[config.mk]
export PLATFORM = ihp-sg13g2
export DESIGN_NAME = lock_code_sender
export DESIGN_NICKNAME = d
export VERILOG_FILES = /design/src/rtl/lock_code_sender.sv
export SDC_FILE = /design/constraint.sdc
export NUM_CORES = 1
export LEC_CHECK = 0
export BUFFER_PORTS_ARGS = -buffer_cell sg13g2_buf_2
export CAP_MARGIN = 20
export CORE_UTILIZATION = 50
export CTS_BUF_LIST = sg13g2_buf_4
export CTS_CLUSTER_SIZE = 8
export DETAILED_ROUTE_END_ITERATION = 10
export MAX_ROUTING_LAYER = Metal4
export PLACE_DENSITY_LB_ADDON = 0.1
export SETUP_SLACK_MARGIN = 0.4
export SYNTH_ARGS = -nofsm -noshare
export SYNTH_HDL_FRONTEND = slang
export SYNTH_SLANG_ARGS = --single-unit
[constraint.sdc]
create_clock -name clk -period 2.1 [get_ports clk]
set_clock_uncertainty 0.05 [all_clocks]
set_input_delay 0.21 -clock clk [delete_from_list [all_inputs] [get_ports clk]]
set_output_delay 0.21 -clock clk [all_outputs]
set_load 0.1 [all_outputs]
[src/rtl/lock_code_sender.sv]
// Drives a combination lock: on start, latches the code, pulses lock_r, streams N digits, then awaits L (with retries).
// Latency: lock_r in the cycle after start; done at start+N+3 on success; each failed attempt costs 1+N+TIMEOUT cycles.
// No backpressure: start is only sampled in IDLE and digits stream back-to-back, since the lock has no ready.
module lock_code_sender #(
    parameter int W         = 3,
    parameter int N         = 3,
    parameter int TIMEOUT   = 8,
    parameter int MAX_TRIES = 2
) (
    input  logic           clk,
    input  logic           r,
    input  logic           start,
    input  logic [N*W-1:0] code,
    input  logic           L,
    output logic [W-1:0]   X,
    output logic           e,
    output logic           lock_r,
    output logic           busy,
    output logic           done,
    output logic           fail
);
    localparam int IW = (N > 1) ? $clog2(N) : 1;
    localparam int TW = (TIMEOUT > 1) ? $clog2(TIMEOUT) : 1;
    localparam int AW = $clog2(MAX_TRIES + 1);
    localparam logic [IW-1:0] IDX_LAST = IW'(N - 1);
    localparam logic [TW-1:0] CNT_LAST = TW'(TIMEOUT - 1);
    localparam logic [AW-1:0] ATT_MAX  = AW'(MAX_TRIES);

    typedef enum logic [2:0] {IDLE, CLR, SEND, WAIT, DONE, FAIL} state_t;

    state_t           state, state_nxt;
    logic [IW-1:0]    idx, idx_nxt;
    logic [TW-1:0]    cnt, cnt_nxt;
    logic [AW-1:0]    att, att_nxt;
    logic [N*W-1:0]   code_q, code_nxt;

    // Digit 0 sits in the most significant slice of the code.
    function automatic logic [W-1:0] digit_at(input logic [N*W-1:0] c, input logic [IW-1:0] i);
        logic [W-1:0] d;
        d = '0;
        for (int k = 0; k < N; k++) begin
            if (i == IW'(k)) d = c[(N-1-k)*W +: W];
        end
        return d;
    endfunction

    always_comb begin
        state_nxt = state;
        idx_nxt   = idx;
        cnt_nxt   = cnt;
        att_nxt   = att;
        code_nxt  = code_q;
        case (state)
            IDLE: begin
                if (start) begin
                    code_nxt  = code;
                    att_nxt   = AW'(1);
                    state_nxt = CLR;
                end
            end
            CLR: begin
                idx_nxt   = '0;
                state_nxt = SEND;
            end
            SEND: begin
                if (idx == IDX_LAST) begin
                    cnt_nxt   = '0;
                    state_nxt = WAIT;
                end else begin
                    idx_nxt = idx + IW'(1);
                end
            end
            WAIT: begin
                // An unlock seen on the final window cycle still counts as success.
                if (L) begin
                    state_nxt = DONE;
                end else if (cnt == CNT_LAST) begin
                    if (att < ATT_MAX) begin
                        att_nxt   = att + AW'(1);
                        state_nxt = CLR;
                    end else begin
                        state_nxt = FAIL;
                    end
                end else begin
                    cnt_nxt = cnt + TW'(1);
                end
            end
            DONE:    state_nxt = IDLE;
            FAIL:    state_nxt = IDLE;
            default: state_nxt = IDLE;
        endcase
    end

    // Outputs are decoded from the next state so they line up with the state they describe.
    always_ff @(posedge clk or negedge r) begin
        if (!r) begin
            state  <= IDLE;
            idx    <= '0;
            cnt    <= '0;
            att    <= '0;
            code_q <= '0;
            X      <= '0;
            e      <= 1'b0;
            lock_r <= 1'b0;
            busy   <= 1'b0;
            done   <= 1'b0;
            fail   <= 1'b0;
        end else begin
            state  <= state_nxt;
            idx    <= idx_nxt;
            cnt    <= cnt_nxt;
            att    <= att_nxt;
            code_q <= code_nxt;
            X      <= (state_nxt == SEND) ? digit_at(code_q, idx_nxt) : '0;
            e      <= (state_nxt == SEND);
            lock_r <= (state_nxt == CLR);
            busy   <= (state_nxt != IDLE);
            done   <= (state_nxt == DONE);
            fail   <= (state_nxt == FAIL);
        end
    end
endmodule

After elaboration in Yosys (flattened, before gate mapping) --
Cells that the tools add are included.
Operators by class: add/subtract/negate cells 3, eq/ne operators 17, $lt $le $gt $ge 1, mux-type cells 21, reductions and logical operators 8
Operator list (count):
- $mux W3 | 12
- $ne A2 B2 Y1 const B | 6
- $pmux W3 S4 | 1
- $mux W2 | 5
- $eq A3 B2 Y1 const B | 3
- $eq A3 B3 Y1 const B | 3
- $pmux W2 S2 | 2
- $eq A3 B1 Y1 const B | 2
- $pmux W3 S2 | 1
- $reduce_and A5 Y1 | 1
- $add A2 B1 Y2 const B | 2
- $eq A2 B2 Y1 const B | 2
- $reduce_and A4 Y1 | 1
- $reduce_bool A2 Y1 | 2
- $add A3 B1 Y3 const B | 1
- $logic_not A3 Y1 | 1
- $reduce_bool A3 Y1 | 1
- $eq A2 B1 Y1 const B | 1
- $logic_not A2 Y1 | 1
- $lt A2 B2 Y1 const B | 1
- $reduce_and A2 Y1 | 1
Word-level totals: register bits 27, output and inout port bits 8, input bits 13, word-level logic and storage cells 61

Logic depth before layout (Yosys ltp) --
Gate-level depths: netlist of run 1.
word-level depth 8, depth in mapped cells 8, gate-level depth less buffers 5

Least setup slack after synthesis of run 1 --
No wires, ideal clock.
kind reg-to-reg, start register state[0], end register X[0], path buffers 1, required time 1.923 ns, clock period less this slack 1.047 ns, slack 1.053 ns, cell stages (with the launch flop) 7, library setup time 0.127 ns, arrival time 0.870 ns, path through dfrbpq_1 -> buf_8 -> nand2b_1 -> a21o_1 -> a22oi_1 -> mux2_1 -> o21ai_1
Between the ends: longest elaborated chain between the ends 7, elaborated cells on any way between the ends 18, classes of those cells 6 x eq/ne; 10 x mux; 2 x reduce/logical
RTL lines:
- start: declaration | line 31 | state_t state, state_nxt;
- start signal: assignment | line 109 | state <= state_nxt;
- $eq A3 B2 Y1 / $eq A3 B1 Y1 (equally long branches) | line 53 | case (state)
- $pmux W2 S2 | line 53
- $logic_not A2 Y1 | line 42 | if (i == IW'(k)) d = c[(N-1-k)*W +: W];
- $mux W3 (3 in a row) | line 42
- $mux W3 (*) | line 114 | X <= (state_nxt == SEND) ? digit_at(code_q, idx_nxt) : '0;
- end signal: assignment | line 114
- end: declaration | line 15 | output logic [W-1:0] X,
Mark *: on every way between the ends. The rest lies on a longest branch, timed or not. A chain may end at the register's enable or synchronous reset.

Final worst setup path of run 1 --
start register state[0], end register code_q[6]
Between the ends: longest elaborated chain between the ends 2
RTL lines:
- $logic_not A3 Y1 | line 53
- $reduce_and A2 Y1 (no line)
- end signal: assignment | line 113 | code_q <= code_nxt;
- end: declaration | line 35 | logic [N*W-1:0] code_q, code_nxt;
No other way between the ends.

==> key figures, run 1 <==
Clocking
  – Total CTS buffers: 5
  – Clk sinks: 27
  – Htree depth: 2
  – Insertion delay to the later sink of the worst-skew pair: 0.20 ns
  – Clk slew on worst S/H paths: ~0.05 ns
  – Post-cts resize count: 0
  – Hold buffers post-CTS: 0
  – Post-CTS setup repair buffer count: 0
  – Clock buffer depth: 2
  – Root Driver: buf_4
  – TritonCTS clock tree: built

Routing
  – Per-cell routed wire length: 22.61 um
  – Detailed-route DRC error count: 0
  – Metal2 Routed Length: approximately 1700 um
  – Final WL: 3278 um
  – Avg Vias per Cell: around 5.7
  – Final ANT Viol Nets: 0
  – Metal4 wire len: 50 um
  – Pre-antenna DRT Iters: 4
  – Vias: approximately 830
  – Metal3 WL post-DR: 1510 um
  – Initial DRC count: 37

Floorplanning
  – Die width: about 100 um
  – Core area: 4257 um^2
  – DIE AREA: between 10000 and 15000 um^2
  – Tap Count: 0
  – Core Rows: 17
  – Die Ht: around 100 um
  – IO Pins: 21
  – Initial Util: 52.17%

Logic synthesis
  – Mapped Avg Cell Area: 19.15 um^2
  – Synth top area share: 59.56%
  – Mapped Nets: 129
  – Simple-gate share of the synthesized area: 15.69%
  – Synth area leaders: dfrbpq_1 60%, o21ai_1 6.9%, nand2_1 3.9%
  – Compound-Gate Fraction of Synth Area: 10.46%
  – Fraction of synthesized cell area in xor and xnor cells: 1.961%
  – Yosys synthesis warning count: 1
  – Synth area leader: dfrbpq_1
  – Post-Synthesis Cell Area: 2221 um^2
  – Yosys reg bits: 27
  – Main combinational cell family by area after synthesis: simple AND/OR/NAND/NOR gates
  – Mapped Cells: between 100 and 150
  – Post-synthesis mux area share: 5.964%
  – Cell variety after synth: 24
  – Seq/Total Area, Yosys: about 60%

Status
  – Run status: completed

Finish
  – Synth-to-layout area growth: 10.78%
  – Finished Layout Cells: between 100 and 150
  – Share of cells above drive strength 1: 21.38%
  – Final Util: between 50% and 60%
  – Total Nets Final: 159
  – # diodes: 0
  – Fill cells: 227

Timing
  – Rel. slew slack: between 80% and 90%
  – Hold violation total from the final report: 0
  – Final setup vio count: 0
  – Max Freq: 0.7119 GHz
  – Final Max Tran Viols: 0
  – Worst-Margin Slew: 0.2951 ns
  – Final min period: 1.405 ns
  – Max-fanout violation count: 0
  – Setup TNS: 0 ns
  – RSZ-0062 raised after global routing: false
  – Final Cycle Share: between 60% and 70%
  – Hold WS: 0.1260 ns

Placed design
  – Placed Instances: 139
  – Port Buf Inserts: 20
  – GPL Wtd Cong: 0.5824
  – DP Wirelength: 2400 um

Critical path
  – CP Launch Type: flop
  – Setup crit end kind: flop
  – CP max FO: 8
  – Setup CP Type: reg -> reg
  – Crit path DAT: 1.42 ns
  – CP required: 2.11 ns
  – Reg2reg setup slack: 0.70 ns

Power and ir drop
  – Sw frac: 30.24%
  – Combinational group share of total power: 32.6%
  – Pleak: between 0.1 and 0.15 uW
  – Sequential Power Share: 57.1%
  – Power, Total: approximately 1900 uW
  – Cell-internal power: 1319 uW
  – Pwr dens: 768.6 nW/um^2
  – Net switching power: 571.8 uW
  – Clock share of power: 10.3%
  – Max VDD drop: between 5000 and 6000 uV

Global route
  – Metal3 GRT Util: 7.433%
  – Global route overflow: 0
  – Number of global-route vias before repair: 898
  – Largest net degree at the start of global routing: 9
  – Global-route wire length before repair: 5328 um
  – Metal2 usage: 11.93%
  – Initial antenna violation count: 0
  – Layer with the highest usage: Metal2
  – GRT Total Usage: 6.616%
  – GR Layer Usage Metal4: less than 1%

Min path
  – Hold crit path type: in -> reg

Flow run
  – Max-Cap Viols: 0
## stage by stage
| stage | cell area (um^2) | worst slack (ns) |
|---|---|---|
| after floorplan | 2221 | 1.053 |
| after global placement | 2382 | 0.7862 |
| after detailed placement | 2382 | 0.6792 |
| after CTS | 2460 | 0.6672 |
| after global routing | 2460 | 0.5464 |
| final | 2460 | 0.6954 |
## power groups by stage
stage | registers, uW | clock network (uW) | logic, uW
finish | 1080 | 195 | 617
global route | 1090 | 221 | 678
CTS | 1080 | 204 | 624
detailed placement | 1090 | 0 | 620
global placement | 1080 | 0 | 613
floorplan | 1220 | 0 | 374
## cells in the mapped netlist
master    instances
nor4_1            3
buf_8             2
xor2_1            3
or3_1             2
a21oi_1           3
o21ai_1          17
a22oi_1           1
nand3b_1          2
mux2_2            3
dfrbpq_1         27
a21o_1            2
a21oi_2           1
buf_4             1
nor2_2            1
nand3_1           3
buf_2             1
nor2_1            4
mux2_1            4
inv_1            13
or4_2             1
nand2_1          12
nand2b_1          7
nand4_1           2
and2_1            1
## final timing paths
kind,from,endpoint,cells past startpoint
max,state[0],code_q[6],7
min,code[7],code_q[7],3
max reg2reg,state[0],code_q[6],7
min reg2reg,code_q[4],X[1],2
max in group asynchronous,r,fail,3
min in group asynchronous,r,code_q[2],1
## per-layer routing
layer,up-vias,share of wire [%]
Metal5,-,0
Metal2,353,52
Metal3,10,46
Metal4,0,1.5
Metal1,468,-
## worst max-delay path, cell delays in order (launching register included)
cell and delay [ns]:
dfrbpq_1 0.20, buf_1 0.13, nor2_2 0.08, nand3b_1 0.28, inv_1 0.21, buf_1 0.19
nand2_1 0.09, o21ai_1 0.05
## logic make-up after synthesis
group                  count (synthesis)
XOR/XNOR                               3
AND/OR/NAND/NOR                       38
multiplexers                           7
buffers and inverters                 17
flip-flops                            27
AO/OA/AOI/OAI                         24
## flip-flops by register name (all words and copies together), names as in the netlist
name / count
X: 3
att: 2
busy: 1
cnt: 3
code_q: 9
done: 1
e: 1
fail: 1
idx: 2
lock_r: 1
state: 3
## cell type report
class | instances | area, um^2 | area share (%)
multi-input combinational | 72 | 756.6 | 30.75
clock inverter | 1 | 5.443 | 0.2212
clock buffer | 5 | 72.58 | 2.950
inverter | 13 | 70.76 | 2.876
timing repair buffer | 27 | 232.2 | 9.440
sequential | 27 | 1323 | 53.76
## cell usage in the layout, fill, tap and decap left out, types with 3 or more instances in the layout
master and n:
buf_2 20, mux2_1 4, a21oi_1 3, o21ai_1 17
xor2_1 3, nand2b_1 7, mux2_2 3, dfrbpq_1 27
inv_1 14, nor2_1 4, nand2_1 12, buf_1 7
nor4_1 3, nand3_1 3, buf_4 5
No activity file was read; power rests on OpenSTA's default activity.
==> run 2, diff against run 1 <==
==> constraint.sdc (replaced) <==
create_clock -name clk -period 1.2 [get_ports clk]
set_clock_uncertainty 0.05 [all_clocks]
set_input_delay 0.12 -clock clk [delete_from_list [all_inputs] [get_ports clk]]
set_output_delay 0.12 -clock clk [all_outputs]
set_load 0.1 [all_outputs]
==> run 2 against run 1 <==
Effect of this change:
- wire length grew 30%
- non-clock buffer count up 31
- core utilization up 10 points
- count of clock-buffer cells in the layout is the same
- global-route usage increased by 1.3 points
- register-to-register slack worse by 0.60 ns
- cell area increased by 18%
- die area stayed put
- sequential power increased by 77%
- via count increased by 25%
- combinational power rose by 140%
- sequential share of layout area down 7.9 points
- critical path type unchanged
==> key figures, run 2 (synthesized netlist as in run 1, its figures left out) <==
Status
  – Run status: completed (unchanged)

Critical path
  – Delay of the slowest critical-path stage: 0.21 ns (was 0.28 ns)
  – RR Endpoint: X[1] (was code_q[6])
  – Setup CP Type: reg -> reg (unchanged)
  – Crit path DAT: 1.13 ns (was 1.42 ns)
  – Worst R2R Start: state[2] (was state[0])
  – CP max FO: 6 (was 8)
  – Reg2reg setup slack: 0.1 ns (was 0.70 ns)
  – R2R cell count: 6 (was 7)
  – Crit-path cells: buf_1, nor4_2, a21oi_2, o21ai_1, or3_1, o21ai_1 (was buf_1, nor2_2, nand3b_1, inv_1, buf_1, nand2_1, o21ai_1)
  – Setup crit end kind: flop (unchanged)
  – Slowest CP cell: dfrbpq_2 (was nand3b_1)
  – Cell with the most instances on the worst path: o21ai_1 (was buf_1)
  – CP Launch Type: flop (unchanged)
  – CP required: 1.22 ns (was 2.11 ns)
  – Critical path startpoint: state[2] (was state[0])

Timing
  – Setup TNS: 0 ns (unchanged)
  – Hold violation total from the final report: 0 (unchanged)
  – Final Cycle Share: 91.86% (was 66.89%)
  – Final min period: 1.102 ns (was 1.405 ns)
  – Final WS setup: 0.09766 ns (was 0.6954 ns)
  – Final setup vio count: 0 (unchanged)
  – RSZ-0062 raised after global routing: true (was false)
  – Worst-Margin Slew: 0.2752 ns (was 0.2951 ns)
  – Final Max Tran Viols: 0 (unchanged)
  – Max Freq: 0.9072 GHz (was 0.7119 GHz)
  – Max-fanout violation count: 0 (unchanged)
  – Rel. slew slack: 89.02% (was 88.23%)
  – Hold WS: 0.02970 ns (was 0.1260 ns)

Finish
  – Biggest register: code_q (unchanged)
  – # diodes: 0 (unchanged)
  – Fin area: 2901 um^2 (was 2460 um^2)
  – Most frequent cells in the layout: 27 x buf_2, 25 x buf_1, 22 x dfrbpq_1 (was 27 x dfrbpq_1, 20 x buf_2, 17 x o21ai_1)
  – Total Nets Final: 190 (was 159)
  – Finished Layout Cells: 177 (was 145)
  – Max FFs per register: 9 (unchanged)
  – Share of cells above drive strength 1: 36.16% (was 21.38%)
  – Commonest non-fill, non-tap cell in the layout: buf_2 (was dfrbpq_1)
  – Synth-to-layout area growth: 30.64% (was 10.78%)

Routing
  – Avg Vias per Cell: 5.859 (was 5.731)
  – Pre-antenna DRT Iters: 4 (unchanged)
  – Metal4 wire len: 169 um (was 50 um)
  – Final WL: 4251 um (was 3278 um)
  – Initial DRC count: 91 (was 37)
  – Per-cell routed wire length: 24.02 um (was 22.61 um)
  – Metal3 WL post-DR: 1662 um (was 1510 um)
  – Detailed-route DRC error count: 0 (unchanged)
  – Final ANT Viol Nets: 0 (unchanged)
  – Vias: 1037 (was 831)
  – Metal2 Routed Length: 2419 um (was 1717 um)

Global route
  – Global route overflow: 0 (unchanged)
  – GRT Total Usage: 7.915% (was 6.616%)
  – Number of global-route vias before repair: 996 (was 898)
  – Largest net degree at the start of global routing: 9 (unchanged)
  – Global-route wire length before repair: 6357 um (was 5328 um)
  – Initial antenna violation count: 0 (unchanged)

Placed design
  – Placed Instances: 142 (was 139)
  – Placed Instance Area: 2442 um^2 (was 2382 um^2)
  – GPL Wtd Cong: 0.5882 (was 0.5824)
  – Post-Place Worst Slack: 0.03440 ns (was 0.6792 ns)
  – Port Buf Inserts: 20 (unchanged)
  – DP Wirelength: 2662 um (was 2400 um)

Power and ir drop
  – Max VDD drop: 8850 uV (was 5090 uV)
  – Pleak: 0.1044 uW (was 0.1259 uW)
  – Pwr dens: 1302 nW/um^2 (was 768.6 nW/um^2)

Min path
  – Min-delay src: code[1] (was code[7])
  – Hold crit path type: in -> reg (unchanged)
  – Worst hold path depth: 3 (unchanged)
  – Hold EP: code_q[1] (was code_q[7])

Clocking
  – Htree depth: 2 (unchanged)
  – Clk sinks: 27 (unchanged)
  – Total CTS buffers: 5 (unchanged)
  – Root Driver: buf_4 (unchanged)
  – Clk slew on worst S/H paths: 0.05 ns (about the same)
  – Clock buffer depth: 2 (unchanged)
  – TritonCTS clock tree: built (unchanged)
  – Insertion delay to the later sink of the worst-skew pair: 0.19 ns (was 0.20 ns)

Floorplanning
  – Die width: 101.6 um (unchanged)
  – IO Pins: 21 (unchanged)
  – Die Ht: 101.6 um (unchanged)
  – DIE AREA: 10330 um^2 (unchanged)
  – Core Rows: 17 (unchanged)
  – Tap Count: 0 (unchanged)
  – Core area: 4257 um^2 (unchanged)
  – Initial Util: 52.17% (unchanged)

Flow run
  – Max-Cap Viols: 0 (unchanged)
run 2: timing repair:
action,4_1_cts,5_1_grt
hold buffers,0,0
setup buffers,13,15
resized for setup,15,16
endpoints found under the setup margin,27,27
pin swaps,10,16
run 2: per-layer routing:
metal   global-route usage (%)  vias to the layer above  share of wire, %
Metal5                       -                        -                 0
Metal4                  0.2818                        0               4.0
Metal3                   7.846                       27                39
Metal2                   15.64                      477                57
Metal1                       -                      533                 -
run 2: worst max path at each step:
stage / endpoint / cells past startpoint
after floorplan: X[0] / 6
after global placement: X[1] / 5
after detailed placement: X[1] / 5
after CTS: X[1] / 6
after global routing: X[0] / 6
final: X[1] / 6
run 2: where the power goes:
part           total, uW  internal [uW]  switching [uW]
Combinational       1510            676             836
Sequential          1910           1760             158
Clock                351            159             191
run 2: critical path: cells and delay by family (launching register included):
family,cells,cell delay [ns]
buffers and inverters,1,0.10
and+or+nand+nor,2,0.32
DFF,1,0.21
AOI/OAI and AO/OA,3,0.31
run 2: layout make-up:
class	instances	area [um^2]
fillers	209	1355
flip-flops and latches	27	1332
multi-input cells	72	821.9
clock buffers	5	72.58
repair buffers	58	580.6
inverters	13	83.46
clock inverters	2	10.89
run 2: through the flow:
step / total power, uW / utilization [%]
after floorplan: 2831 / -
after global placement: 3033 / 57.37
after detailed placement: 3055 / 57.37
after CTS: 3546 / 63.30
after global routing: 3955 / 68.16
final: 3777 / 68.16
